==> config.mk <==
export PLATFORM = ihp-sg13g2
export DESIGN_NAME = alu_op_sequencer
export DESIGN_NICKNAME = d
export VERILOG_FILES = /design/src/rtl/alu_op_sequencer.sv
export SDC_FILE = /design/constraint.sdc
export NUM_CORES = 1
export LEC_CHECK = 0
export ABC_AREA = 1
export BUFFER_PORTS_ARGS = -buffer_cell sg13g2_buf_2
export CAP_MARGIN = 10
export CORE_AREA = 20 20 208 164
export DETAILED_ROUTE_END_ITERATION = 7
export DIE_AREA = 0 0 228 184
export PLACE_DENSITY = 0.95
export SYNTH_ARGS = -nofsm -noshare
export SYNTH_HDL_FRONTEND = slang
export SYNTH_SLANG_ARGS = --single-unit
==> constraint.sdc <==
create_clock -name clk -period 2.6 [get_ports clk]
set_input_delay 0.26 -clock clk [delete_from_list [all_inputs] [get_ports clk]]
set_output_delay 0.26 -clock clk [all_outputs]
set_load 0.005 [all_outputs]
==> src/rtl/alu_op_sequencer.sv <==
// ---------------------------------------------------------------------------
// alu_op_sequencer
//
// Multi-cycle sequencer that drives a 16-bit 181-style ALU.
// It takes one operation request at a time and runs one or more ALU passes:
//   - one pass for ADD/SUB/AND/OR/XOR/NOT
//   - two passes for ADD32 (low half, then high half with ripple carry)
//   - sixteen passes for MUL (shift-add)
// It returns a registered 32-bit result with carry/zero/negative/error flags.
//
// Ports:
//   clk, rst_n             clock and synchronous active-low reset
//   in_valid/in_ready      request handshake; in_ready is high only in IDLE
//   in_op, in_a, in_b      op code and operands, latched on accept
//   res_valid/res_ready    result handshake; result held while res_ready=0
//   res, res_c/z/n/err     32-bit result and flags
//   alu_a/b/s/m/cn         ALU control drive (cn is active-low carry-in)
//   alu_f/cf/zf            ALU result, active-low carry out, zero flag
// ---------------------------------------------------------------------------
module alu_op_sequencer #(
    parameter int W      = 16,
    parameter bit MUL_EN = 1'b1
) (
    input  logic           clk,
    input  logic           rst_n,
    input  logic           in_valid,
    output logic           in_ready,
    input  logic [2:0]     in_op,
    input  logic [2*W-1:0] in_a,
    input  logic [2*W-1:0] in_b,
    output logic           res_valid,
    input  logic           res_ready,
    output logic [2*W-1:0] res,
    output logic           res_c,
    output logic           res_z,
    output logic           res_n,
    output logic           res_err,
    output logic [W-1:0]   alu_a,
    output logic [W-1:0]   alu_b,
    output logic [3:0]     alu_s,
    output logic           alu_m,
    output logic           alu_cn,
    input  logic [W-1:0]   alu_f,
    input  logic           alu_cf,
    input  logic           alu_zf
);

    localparam logic [2:0] OP_ADD   = 3'd0;
    localparam logic [2:0] OP_SUB   = 3'd1;
    localparam logic [2:0] OP_AND   = 3'd2;
    localparam logic [2:0] OP_OR    = 3'd3;
    localparam logic [2:0] OP_XOR   = 3'd4;
    localparam logic [2:0] OP_NOT   = 3'd5;
    localparam logic [2:0] OP_ADD32 = 3'd6;
    localparam logic [2:0] OP_MUL   = 3'd7;

    // ALU function selects used by this sequencer
    localparam logic [3:0] S_PLUS  = 4'b1001;
    localparam logic [3:0] S_MINUS = 4'b0110;
    localparam logic [3:0] S_AND   = 4'b1011;
    localparam logic [3:0] S_OR    = 4'b1110;
    localparam logic [3:0] S_XOR   = 4'b0110;
    localparam logic [3:0] S_NOTA  = 4'b0000;

    typedef enum logic [2:0] {
        ST_IDLE,
        ST_EXEC,
        ST_LO,
        ST_HI,
        ST_MUL,
        ST_DONE
    } state_t;

    state_t         state;
    logic [2:0]     op_q;
    logic [2*W-1:0] a_q;
    logic [2*W-1:0] b_q;

    // ADD32 low-pass state
    logic [W-1:0]   lo_q;
    logic           carry_q;
    logic           zf_lo_q;

    // shift-add multiplier state
    logic [W-1:0]   acc_hi;
    logic [W-1:0]   acc_lo;
    logic [W-1:0]   mcand;
    logic [3:0]     count;

    logic [2*W-1:0] mul_next;
    logic           exec_c;
    logic           exec_z;

    assign in_ready = (state == ST_IDLE);

    // Next multiplier accumulator: the ALU's carry out (active-low, hence
    // inverted) becomes the new top bit and the whole pair shifts right.
    always_comb begin
        mul_next = {~alu_cf, alu_f, acc_lo[W-1:1]};
    end

    // Single-pass flags. ADD reports carry (ALU carry is active-low), SUB
    // reports borrow directly. The ALU zero flag is only trusted in
    // arithmetic mode, so logic ops compare the result themselves.
    always_comb begin
        exec_c = 1'b0;
        if (op_q == OP_ADD) begin
            exec_c = ~alu_cf;
        end else if (op_q == OP_SUB) begin
            exec_c = alu_cf;
        end
        exec_z = alu_m ? (alu_f == '0) : alu_zf;
    end

    // ALU drive decoded from the current state and latched operands.
    // IDLE and DONE park the ALU in a harmless logic-mode setting.
    always_comb begin
        alu_a  = '0;
        alu_b  = '0;
        alu_s  = S_NOTA;
        alu_m  = 1'b1;
        alu_cn = 1'b1;
        case (state)
            ST_EXEC: begin
                alu_a = a_q[W-1:0];
                alu_b = b_q[W-1:0];
                case (op_q)
                    OP_ADD: begin
                        alu_s = S_PLUS;
                        alu_m = 1'b0;
                    end
                    OP_SUB: begin
                        alu_s = S_MINUS;
                        alu_m = 1'b0;
                    end
                    OP_AND:  alu_s = S_AND;
                    OP_OR:   alu_s = S_OR;
                    OP_XOR:  alu_s = S_XOR;
                    OP_NOT:  alu_s = S_NOTA;
                    default: alu_s = S_NOTA;
                endcase
            end
            ST_LO: begin
                alu_a = a_q[W-1:0];
                alu_b = b_q[W-1:0];
                alu_s = S_PLUS;
                alu_m = 1'b0;
            end
            ST_HI: begin
                // registered low-pass CF: 0 means carry out, which is
                // exactly the active-low carry-in the high pass needs
                alu_a  = a_q[2*W-1:W];
                alu_b  = b_q[2*W-1:W];
                alu_s  = S_PLUS;
                alu_m  = 1'b0;
                alu_cn = carry_q;
            end
            ST_MUL: begin
                alu_a = acc_hi;
                alu_b = acc_lo[0] ? mcand : '0;
                alu_s = S_PLUS;
                alu_m = 1'b0;
            end
            default: begin
                alu_a  = '0;
                alu_b  = '0;
                alu_s  = S_NOTA;
                alu_m  = 1'b1;
                alu_cn = 1'b1;
            end
        endcase
    end

    // Main sequencer FSM with registered result and flags. Reset discards
    // any partial work, including an in-flight multiply.
    always_ff @(posedge clk) begin
        if (!rst_n) begin
            state     <= ST_IDLE;
            op_q      <= '0;
            a_q       <= '0;
            b_q       <= '0;
            lo_q      <= '0;
            carry_q   <= 1'b1;
            zf_lo_q   <= 1'b0;
            acc_hi    <= '0;
            acc_lo    <= '0;
            mcand     <= '0;
            count     <= '0;
            res       <= '0;
            res_c     <= 1'b0;
            res_z     <= 1'b0;
            res_n     <= 1'b0;
            res_err   <= 1'b0;
            res_valid <= 1'b0;
        end else begin
            case (state)
                ST_IDLE: begin
                    if (in_valid) begin
                        op_q    <= in_op;
                        a_q     <= in_a;
                        b_q     <= in_b;
                        res_err <= 1'b0;
                        case (in_op)
                            OP_ADD32: state <= ST_LO;
                            OP_MUL: begin
                                if (MUL_EN) begin
                                    acc_hi <= '0;
                                    acc_lo <= in_a[W-1:0];
                                    mcand  <= in_b[W-1:0];
                                    count  <= '0;
                                    state  <= ST_MUL;
                                end else begin
                                    // unsupported: finish immediately
                                    res       <= '0;
                                    res_c     <= 1'b0;
                                    res_z     <= 1'b1;
                                    res_n     <= 1'b0;
                                    res_err   <= 1'b1;
                                    res_valid <= 1'b1;
                                    state     <= ST_DONE;
                                end
                            end
                            default: state <= ST_EXEC;
                        endcase
                    end
                end
                ST_EXEC: begin
                    res       <= {{W{1'b0}}, alu_f};
                    res_c     <= exec_c;
                    res_z     <= exec_z;
                    res_n     <= alu_f[W-1];
                    res_valid <= 1'b1;
                    state     <= ST_DONE;
                end
                ST_LO: begin
                    lo_q    <= alu_f;
                    carry_q <= alu_cf;
                    zf_lo_q <= alu_zf;
                    state   <= ST_HI;
                end
                ST_HI: begin
                    res       <= {alu_f, lo_q};
                    res_c     <= ~alu_cf;
                    res_z     <= zf_lo_q & alu_zf;
                    res_n     <= alu_f[W-1];
                    res_valid <= 1'b1;
                    state     <= ST_DONE;
                end
                ST_MUL: begin
                    {acc_hi, acc_lo} <= mul_next;
                    count            <= count + 4'd1;
                    if (count == 4'd15) begin
                        res       <= mul_next;
                        res_c     <= 1'b0;
                        res_z     <= (mul_next == '0);
                        res_n     <= mul_next[2*W-1];
                        res_valid <= 1'b1;
                        state     <= ST_DONE;
                    end
                end
                ST_DONE: begin
                    if (res_ready) begin
                        res_valid <= 1'b0;
                        state     <= ST_IDLE;
                    end
                end
                default: state <= ST_IDLE;
            endcase
        end
    end

endmodule
==> impl_results.md, run 1 <==
- Fmax: 452 MHz
- Slew Limit Fails: 0
- Area used by multi-input combinational logic: 5540 sq um
- Number of instances in the synthesized netlist: 996
- Area taken by flip-flops and latches: 8620 sq um
- Path class of the lowest-slack min-delay path: input pin to flop
- Kind of end point of the critical path: output port
- Hold violation total from the final report: 0
- Cell count of the worst reg-to-reg path: 8
- Clock-pin slew reported for the worst setup and hold paths after clock tree synthesis: 0.03 ns
- Number of ports placed on the die boundary: 165
- Cell variety after synth: 26
- Initial standard-cell utilization of the core: 59.4%
- Static Leak: 530 nW
- Synthesized flop and latch total: 176
- Final setup violation count: 0
- First DRT Iteration DRCs: 660
- Headroom to the max-slew limit: 85.7%
- I/O Buffers: 163
- Max FO, Critical Path: 8
- Synth-to-Final Area Change: 28.3%
- Critical path capture point: alu_a[9]
- Arrival time reported for the critical path endpoint: 1.95 ns
- Worst setup SP type: flop
- Synthesized area divided by synthesized cell count: 15.7 sq um
- Maximum level of the CTS H-tree: 5
- Vias after detailed routing: 8395
- Number of inserted diodes: 0
- Metal4 Wirelength: 2410 um
- DRT Pass-1 Iters: 4
- Power after layout: 9.64 mW
- Worst r2r src: state[1]$_SDFFE_PN0P_
- Placer Congestion: 0.558
- Total congestion overflow after global routing: 0
- Cell total after placement: 1368
- Reg2reg setup slack: 0.82 ns
- Most common cell after layout, fill and taps aside: sg13g2_a21oi_1
- Final routed wirelength across all metal layers: 37300 um
- Highest signal layer in the routed design: Metal5
- Period utilisation layout: 85.1%
- Via count of the first global-routing pass: 8171
- Pins over their fanout limit: 1
- Insertion delay of the later-clocked pin in the worst-skew pair: 0.37 ns
- Total track usage: 11.7%
- Violations in the final reports: fanout limit
- Final critical path time including I/O delays and setup: 2.21 ns
- Total core area: 26200 sq um
- Die width: 228 um
- Portion of the post-synthesis area used by sequential elements: 55.3%
- Metal2 Wirelength: 19700 um
- Maximum resistive drop on vdd: 0.00488 V
- Total number of nets in the final design: 1508
- Unrepaired setup endpoints after global routing: no
- Via count normalized by instance count: 5.86
- Ratio of cells with drive above 1 in the final layout: 16.2%
- Wire length of the first global-routing pass: 56600 um
- Outcome: finished, violations left
- TritonCTS clock tree: done
- Netlist area before placement: 15600 sq um
- Final routed DRC violation total: 0
- Post-route design area: 20000 sq um
- WS Path Type: flop to output port
- Deepest clock path buffer count: 3
- Initial antenna violation count: 0
- Standard-cell row count: 37
- Total length of routed Metal3 wires: 15100 um
- Setup_tns: 0 ns
- Largest net degree at the start of global routing: 17
- Hold buffer count at cts: 0
- Setup Buffers After CTS: 0
- Crit Reg-Reg Endpoint: lo_q[8]$_SDFFE_PN0P_
- Transition time at the pin with the least slew margin: 0.359 ns
- Max-cap check violation count: 0
- Cell chosen for the clock root: sg13g2_buf_8
- DP HPWL: 28500 um
- Antenna Nets Post-Route: 0
- Data required time of the critical path: 2.34 ns
- Placed Instance Area: 18400 sq um
- Yosys Warn Count: 1
- Filler-free cell count of the finished design: 1433
- Number of well taps: 0
- Hold slack final: 0.0540 ns
- Clock Skew: 0.00513 ns
- Avg WL per Cell: 26.0 um
- Number of sinks on the clock net: 176
- Commonest cells after routing, fill and taps aside: sg13g2_a21oi_1 (197), sg13g2_o21ai_1 (177), sg13g2_dfrbpq_1 (176), sg13g2_tiehi (176), sg13g2_buf_2 (164)
- Die outline area: 42000 sq um
- Cts bufs inserted: 49
- Vertical die dimension: 184 um
- Power Density: 482 nW/um^2
- Number of resized instances in the post-cts repair step: 0
- Launch point of the critical path: state[2]$_SDFFE_PN0P_
- Filler cell count in the final layout: 1091
## per-layer routing
metal | global-route usage [%] | up-vias
Metal2 | 30.4 | 3783
Metal3 | 17.3 | 395
Metal4 | 0.581 | 8
Metal5 | 0 | -
Metal1 | - | 4209
## worst min path at each step
stage,endpoint,startpoint,slack [ns],depth (start not counted)
2_1_floorplan,mcand[0]$_SDFFE_PN0P_,mcand[0]$_SDFFE_PN0P_,0.27,2
3_3_place_gp,b_q[13]$_SDFFE_PN0P_,b_q[13]$_SDFFE_PN0P_,0.28,2
3_5_place_dp,b_q[14]$_SDFFE_PN0P_,b_q[14]$_SDFFE_PN0P_,0.28,2
4_1_cts,b_q[26]$_SDFFE_PN0P_,in_b[26],0.02,3
5_1_grt,b_q[26]$_SDFFE_PN0P_,in_b[26],0.02,3
6_report,b_q[26]$_SDFFE_PN0P_,in_b[26],0.05,3
## logic make-up (layout without fill, tap and decap cells)
kind of cell,Yosys count,in the layout,share of synthesized area (%)
AOI/OAI and AO/OA,424,424,25.6
xor gates and xnor gates,1,1,0.0930
buffers and inverters,201,463,9.14
DFF,176,176,55.3
other,2,177,0.0930
and+or+nand+nor,192,192,9.76
## report_power, final
part / switching (mW) / internal (mW)
clock: 0.898 / 1.84
combinational: 1.30 / 0.741
sequential: 0.254 / 4.60
total: 2.46 / 7.18
## synth_stat cells
master | instances | area [sq um]
sg13g2_a21oi_1 | 197 | 1790
sg13g2_o21ai_1 | 177 | 1610
sg13g2_dfrbpq_1 | 176 | 8620
sg13g2_inv_1 | 118 | 642
sg13g2_nand2_1 | 100 | 726
sg13g2_buf_1 | 39 | 283
sg13g2_nor2_1 | 35 | 254
sg13g2_a22oi_1 | 32 | 347
sg13g2_buf_2 | 27 | 245
sg13g2_nand3_1 | 25 | 227
sg13g2_a221oi_1 | 17 | 247
sg13g2_nor2b_1 | 12 | 109
sg13g2_buf_4 | 5 | 72.6
sg13g2_buf_8 | 5 | 118
sg13g2_nand2_2 | 5 | 54.4
sg13g2_nor2_2 | 5 | 54.4
sg13g2_inv_4 | 4 | 43.5
sg13g2_nor3_1 | 4 | 36.3
sg13g2_inv_2 | 3 | 21.8
sg13g2_nand2b_1 | 3 | 27.2
sg13g2_and2_1 | 2 | 18.1
sg13g2_a21oi_2 | 1 | 14.5
sg13g2_nor3_2 | 1 | 16.3
sg13g2_tiehi | 1 | 7.26
sg13g2_tielo | 1 | 7.26
sg13g2_xnor2_1 | 1 | 14.5
## critical path, cell delays in order, from the launching register on
cell and delay [ns]:
sg13g2_dfrbpq_1 0.22, sg13g2_inv_4 0.06, sg13g2_nor3_2 0.18, sg13g2_buf_1 0.20
sg13g2_buf_1 0.21, sg13g2_buf_1 0.19, sg13g2_buf_1 0.20, sg13g2_a22oi_1 0.12
sg13g2_o21ai_1 0.08, sg13g2_buf_2 0.11
## cell type report
cell class                 count  share of cell area (%)
clock buffer                  49                    7.51
clock inverter                16                   0.435
inverter                     125                    3.53
multi-input combinational    617                    27.7
sequential                   176                    43.1
tie                          177                    6.42
timing repair buffer         273                    11.4
## stage by stage
stage / setup WS, ns / util [%]
2_1_floorplan: 1.51 / -
3_3_place_gp: 0.943 / 70.2
3_5_place_dp: 0.820 / 70.2
4_1_cts: 0.383 / 76.3
5_1_grt: 0.236 / 76.3
6_report: 0.388 / 76.3
## flip-flops by register name, summed over array words and instances (netlist names), 4 cells and up
| register | cells |
|---|---|
| res | 32 |
| count | 4 |
| b_q | 32 |
| mcand | 16 |
| lo_q | 16 |
| acc_hi | 16 |
| acc_lo | 16 |
| a_q | 32 |
(Power assumes the default switching activity.)
==> run 2, diff against run 1 <==
Settings changed: SETUP_SLACK_MARGIN set to 0.4.
==> run 2 against run 1 <==
  * The run still ends with fanout limit unresolved
  * Hold slack is essentially flat
  * Sequential share of layout area barely moved
  * Global-route usage hardly changed
  * Final area hardly changed
  * Routed wire length down 0.16%
  * Power is essentially flat
  * Via count is essentially flat
  * Critical path depth unchanged
  * First-iteration DRC count rose by 1.7%
  * Largest power group unchanged
==> impl_results.md, run 2 (synthesized netlist as in run 1, its figures left out) <==
- Avg WL per Cell: 26.0 um
- DP HPWL: 28500 um
- Setup_tns: 0 ns
- Reg2reg setup slack: 0.85 ns
- Crit Reg-Reg Endpoint: a_q[27]$_SDFFE_PN0P_
- Headroom to the max-slew limit: 89.3%
- DRT Pass-1 Iters: 5
- Deepest clock path buffer count: 3
- Die outline area: 42000 sq um
- Worst r2r src: state[0]$_SDFFE_PN0P_
- Die width: 228 um
- Vias after detailed routing: 8400
- Number of ports placed on the die boundary: 165
- Number of inserted diodes: 0
- Fmax: 485 MHz
- Via count of the first global-routing pass: 8174
- Static Leak: 530 nW
- Placer Congestion: 0.558
- Ratio of cells with drive above 1 in the final layout: 16.5%
- Kind of end point of the critical path: output port
- Path class of the lowest-slack min-delay path: input pin to flop
- I/O Buffers: 163
- Final setup violation count: 0
- Post-route design area: 20000 sq um
- Vertical die dimension: 184 um
- Unrepaired setup endpoints after global routing: no
- WS Path Type: flop to output port
- Clock-pin slew reported for the worst setup and hold paths after clock tree synthesis: 0.03 ns
- Total track usage: 11.7%
- Max FO, Critical Path: 8
- Pins over their fanout limit: 1
- Number of well taps: 0
- Data required time of the critical path: 2.34 ns
- Worst setup SP type: flop
- Wire length of the first global-routing pass: 56600 um
- Top flop regs: a_q x32, b_q x32, res x32
- Final routed wirelength across all metal layers: 37300 um
- Destination of the worst hold path: b_q[26]$_SDFFE_PN0P_
- Initial antenna violation count: 0
- Clock Skew: 0.00505 ns
- TritonCTS clock tree: done
- Maximum level of the CTS H-tree: 5
- Instance count along the most critical hold path: 3
- Max-cap check violation count: 0
- Violations in the final reports: fanout limit
- Cell chosen for the clock root: sg13g2_buf_8
- Hold buffer count at cts: 0
- Maximum resistive drop on vdd: 0.00486 V
- Largest net degree at the start of global routing: 17
- Hold path startpoint: in_b[26]
- Total number of nets in the final design: 1508
- Synth-to-Final Area Change: 28.4%
- Antenna Nets Post-Route: 0
- Cell count of the worst reg-to-reg path: 10
- First DRT Iteration DRCs: 671
- Hold violation total from the final report: 0
- Total congestion overflow after global routing: 0
- Placed Instance Area: 18400 sq um
- Final critical path time including I/O delays and setup: 2.06 ns
- Transition time at the pin with the least slew margin: 0.269 ns
- Via count normalized by instance count: 5.86
- Initial standard-cell utilization of the core: 59.4%
- Setup Buffers After CTS: 0
- Arrival time reported for the critical path endpoint: 1.80 ns
- Total core area: 26200 sq um
- Standard-cell row count: 37
- Cts bufs inserted: 49
- Most common cell after layout, fill and taps aside: sg13g2_a21oi_1
- Period utilisation layout: 79.4%
- Final routed DRC violation total: 0
- Commonest cells after routing, fill and taps aside: sg13g2_a21oi_1 (197), sg13g2_o21ai_1 (177), sg13g2_dfrbpq_1 (176), sg13g2_tiehi (176), sg13g2_buf_2 (168)
- Power Density: 481 nW/um^2
- Number of sinks on the clock net: 176
- Outcome: finished, violations left
- Slew Limit Fails: 0
- Insertion delay of the later-clocked pin in the worst-skew pair: 0.37 ns
-- run 2: cell types whose count changed in the layout (fill, tap and decap cells not counted) --
cell / change
sg13g2_buf_1: -4
sg13g2_buf_2: +4
sg13g2_nor3_1: -1
sg13g2_nor3_2: +1
-- run 2: what timing repair did --
action / 4_1_cts / 5_1_grt
resized for setup: 1 / 4
gates cloned: 0 / 0
setup endpoints to repair: 5 / 14
pin swaps: 0 / 0
-- run 2: how the worst max path moves through the flow --
stage / from / to / slack (ns)
CTS: state[1]$_SDFFE_PN0P_ / alu_a[9] / 0.44
global route: state[0]$_SDFFE_PN0P_ / alu_b[4] / 0.43
floorplan: state[2]$_SDFFE_PN0P_ / alu_b[10] / 1.51
global placement: state[2]$_SDFFE_PN0P_ / alu_a[9] / 0.94
finish: state[2]$_SDFFE_PN0P_ / alu_a[9] / 0.54
detailed placement: state[2]$_SDFFE_PN0P_ / alu_a[9] / 0.82
-- run 2: critical path: stages, from the launching register on --
cell             delay (ns)
sg13g2_dfrbpq_1        0.23
sg13g2_inv_4           0.06
sg13g2_nor3_2          0.19
sg13g2_buf_2           0.18
sg13g2_buf_2           0.15
sg13g2_buf_1           0.18
sg13g2_buf_2           0.17
sg13g2_a22oi_1         0.10
sg13g2_o21ai_1         0.08
sg13g2_buf_2           0.11
-- run 2: power breakdown --
part | switching (mW) | internal, mW
registers | 0.254 | 4.60
clock network | 0.896 | 1.84
logic | 1.30 | 0.745
total | 2.45 | 7.19
-- run 2: layout make-up --
| cell class | instances | area, sq um |
|---|---|---|
| fillers | 1088 | 6210 |
| repair buffers | 273 | 2290 |
| clock inverters | 16 | 87.1 |
| inverters | 125 | 708 |
| tie cells | 177 | 1280 |
| clock buffers | 49 | 1500 |
| multi-input cells | 617 | 5550 |
| flip-flops and latches | 176 | 8620 |
-- run 2: stage by stage --
stage	setup slack (ns)	hold slack [ns]	instances	power, mW	utilization, %
2_1_floorplan	1.51	0.266	1171	6.13	-
3_3_place_gp	0.943	0.275	1368	6.74	70.2
3_5_place_dp	0.820	0.278	1368	6.86	70.2
4_1_cts	0.439	0.0248	1433	9.62	76.3
5_1_grt	0.426	0.0151	1433	10.0	76.3
6_report	0.536	0.0541	1433	9.64	76.3
-- run 2: metal layers --
layer | track usage, % | vias to the layer above | wire [um] | share of wire (%)
Metal5 | 0 | - | 63 | 0.17
Metal3 | 17.3 | 417 | 15100 | 41
Metal1 | - | 4204 | - | -
Metal2 | 30.4 | 3772 | 19600 | 53
Metal4 | 0.581 | 7 | 2430 | 6.5
==> run 3, diff against run 2 <==
Settings changed: CORE_AREA 20 20 208 164 to 20 20 223 176, DIE_AREA 0 0 228 184 to 0 0 243 196, PLACE_DENSITY 0.95 to 0.89.
Clock period 2.6 ns to 1.86 ns, I/O delays scaled along.
==> run 3 against run 2 <==
  * The run still ends with fanout limit unresolved
  * First-iteration DRC count fell by 1.0%
  * Global-route usage down 0.98 points
  * Power is 49% higher
  * Sequential share of layout area shrank 3.3 points
  * Flip-flop and latch count stayed put
  * Via count grew 7.3%
  * Clock skew up 0.0050 ns
  * Cell count grew 6.2%
  * Die area increased by 14%
  * Non-clock buffer count increased by 89
==> impl_results.md, run 3 (synthesized netlist as in run 1, its figures left out) <==
- Unrepaired setup endpoints after global routing: yes
- Insertion delay of the later-clocked pin in the worst-skew pair: 0.37 ns
- Power Density: 661 nW/um^2
- Transition time at the pin with the least slew margin: 0.243 ns
- Placer Congestion: 0.556
- Metal2 Wirelength: 21300 um
- Cell count of the worst reg-to-reg path: 11
- Pins over their fanout limit: 1
- Hold slack final: 0.0288 ns
- Maximum resistive drop on vdd: 0.0165 V
- Clock Skew: 0.0100 ns
- Worst setup SP type: flop
- Area taken by flip-flops and latches: 8630 sq um
- Total core area: 30600 sq um
- Headroom to the max-slew limit: 90.3%
- Placed Instance Area: 18500 sq um
- Maximum level of the CTS H-tree: 5
- DRT Pass-1 Iters: 5
- Hold violation total from the final report: 0
- Launch point of the critical path: state[2]$_SDFFE_PN0P_
- Commonest cells after routing, fill and taps aside: sg13g2_a21oi_1 (196), sg13g2_buf_2 (188), sg13g2_o21ai_1 (177)
- Filler-free cell count of the finished design: 1522
- Kind of end point of the critical path: output port
- Largest net degree at the start of global routing: 17
- Dominant delay contributor by cell family on the critical path: buffers and inverters
- Max FO, Critical Path: 8
- Ratio of cells with drive above 1 in the final layout: 20.8%
- Total track usage: 10.7%
- WS Path Type: flop to output port
- Clock-pin slew reported for the worst setup and hold paths after clock tree synthesis: 0.03 ns
- Total number of nets in the final design: 1597
- Die width: 243 um
- Data required time of the critical path: 1.67 ns
- Avg WL per Cell: 26.8 um
- Final routed DRC violation total: 0
- Synth-to-Final Area Change: 39.1%
- Final routed wirelength across all metal layers: 40800 um
- Post-route core utilization: 70.9%
- Arrival time reported for the critical path endpoint: 1.38 ns
- Cell total after placement: 1379
- Fmax: 637 MHz
- Critical path depth: 8
- Number of well taps: 0
- Area used by multi-input combinational logic: 5620 sq um
- Post-route design area: 21700 sq um
- Cell at the slowest stage of the critical path: sg13g2_dfrbpq_2
- Initial antenna violation count: 0
- Most common cell after layout, fill and taps aside: sg13g2_a21oi_1
- Outcome: finished, violations left
- Reg2reg setup slack: 0.31 ns
- Vias after detailed routing: 9011
- Final critical path time including I/O delays and setup: 1.57 ns
- Crit Reg-Reg Endpoint: res[13]$_SDFFE_PN0P_
- Sequence of cells on the critical path: inv_4 -> nand2_2 -> nor2_2 -> nor2_2 -> buf_8 -> buf_8 -> o21ai_1 -> buf_2
- Violations in the final reports: fanout limit
- Worst r2r src: state[2]$_SDFFE_PN0P_
- Initial standard-cell utilization of the core: 50.9%
- Path class of the lowest-slack min-delay path: input pin to flop
- Total length of routed Metal3 wires: 16400 um
- DP HPWL: 28900 um
- Buf+Inv Stages, Crit Path: 4
- Number of sinks on the clock net: 176
- Minimum setup slack after placement: 0.277 ns
- Vertical die dimension: 196 um
- Antenna Nets Post-Route: 0
- Setup_tns: 0 ns
- Standard-cell row count: 40
- Static Leak: 733 nW
- Top flop regs: a_q x32, b_q x32, res x32
- I/O Buffers: 163
- Critical path capture point: alu_a[13]
- Period utilisation layout: 84.3%
- Worst Setup Slack, final: 0.291 ns
- Max-cap check violation count: 0
- Power after layout: 14.3 mW
- TritonCTS clock tree: done
- Via count normalized by instance count: 5.92
- Wire length of the first global-routing pass: 59900 um
- Die outline area: 47600 sq um
- Peak per-stage delay on the critical path: 0.20 ns
- Cell chosen for the clock root: sg13g2_buf_8
- Slew Limit Fails: 0
- Final setup violation count: 0
- Cts bufs inserted: 49
- Number of inserted diodes: 0
- Total congestion overflow after global routing: 0
- Deepest clock path buffer count: 3
- Number of ports placed on the die boundary: 165
- First DRT Iteration DRCs: 664
- Metal4 Wirelength: 2770 um
- Filler cell count in the final layout: 1358
- Via count of the first global-routing pass: 8684
-- run 3: worst register-to-register path: cells and delay by family (launching register included) --
kind,cells,stage delay [ns]
DFF,1,0.20
and+or+nand+nor,3,0.25
AOI/OAI and AO/OA,2,0.31
buffers and inverters,6,0.66
-- run 3: area by class of cell --
| cell class | instances | area share, % |
|---|---|---|
| tie | 177 | 5.92 |
| timing repair buffer | 362 | 17.8 |
| sequential | 176 | 39.8 |
| clock inverter | 16 | 0.401 |
| multi-input combinational | 617 | 25.9 |
| inverter | 125 | 3.31 |
| clock buffer | 49 | 6.93 |
-- run 3: how the worst min path moves through the flow --
| stage | start | to | slack [ns] | depth (start not counted) |
|---|---|---|---|---|
| after detailed placement | b_q[14]$_SDFFE_PN0P_ | b_q[14]$_SDFFE_PN0P_ | 0.28 | 2 |
| after global placement | mcand[3]$_SDFFE_PN0P_ | mcand[3]$_SDFFE_PN0P_ | 0.28 | 2 |
| final | in_b[9] | mcand[9]$_SDFFE_PN0P_ | 0.03 | 3 |
| after CTS | in_b[11] | b_q[11]$_SDFFE_PN0P_ | 0.003 | 3 |
| after floorplan | mcand[0]$_SDFFE_PN0P_ | mcand[0]$_SDFFE_PN0P_ | 0.27 | 2 |
| after global routing | in_b[9] | mcand[9]$_SDFFE_PN0P_ | 0.004 | 3 |
-- run 3: metal layers --
| metal | global-route usage, % | part of all wire (%) | vias up |
|---|---|---|---|
| Metal1 | - | - | 4389 |
| Metal2 | 26.9 | 52 | 4138 |
| Metal3 | 16.3 | 40 | 468 |
| Metal4 | 0.506 | 6.8 | 16 |
| Metal5 | 0.197 | 0.75 | - |
-- run 3: power breakdown --
part / internal, mW / switching, mW
logic: 1.66 / 2.04
registers: 6.43 / 0.352
clock network: 2.58 / 1.27
-- run 3: timing repair --
action                                  CTS  global route
endpoints found under the setup margin   37           147
hold buffers                             34             2
hold endpoints to repair                 34             2
gates resized for setup                  68            62
pin swaps                                24            17
setup buffers                            20            22
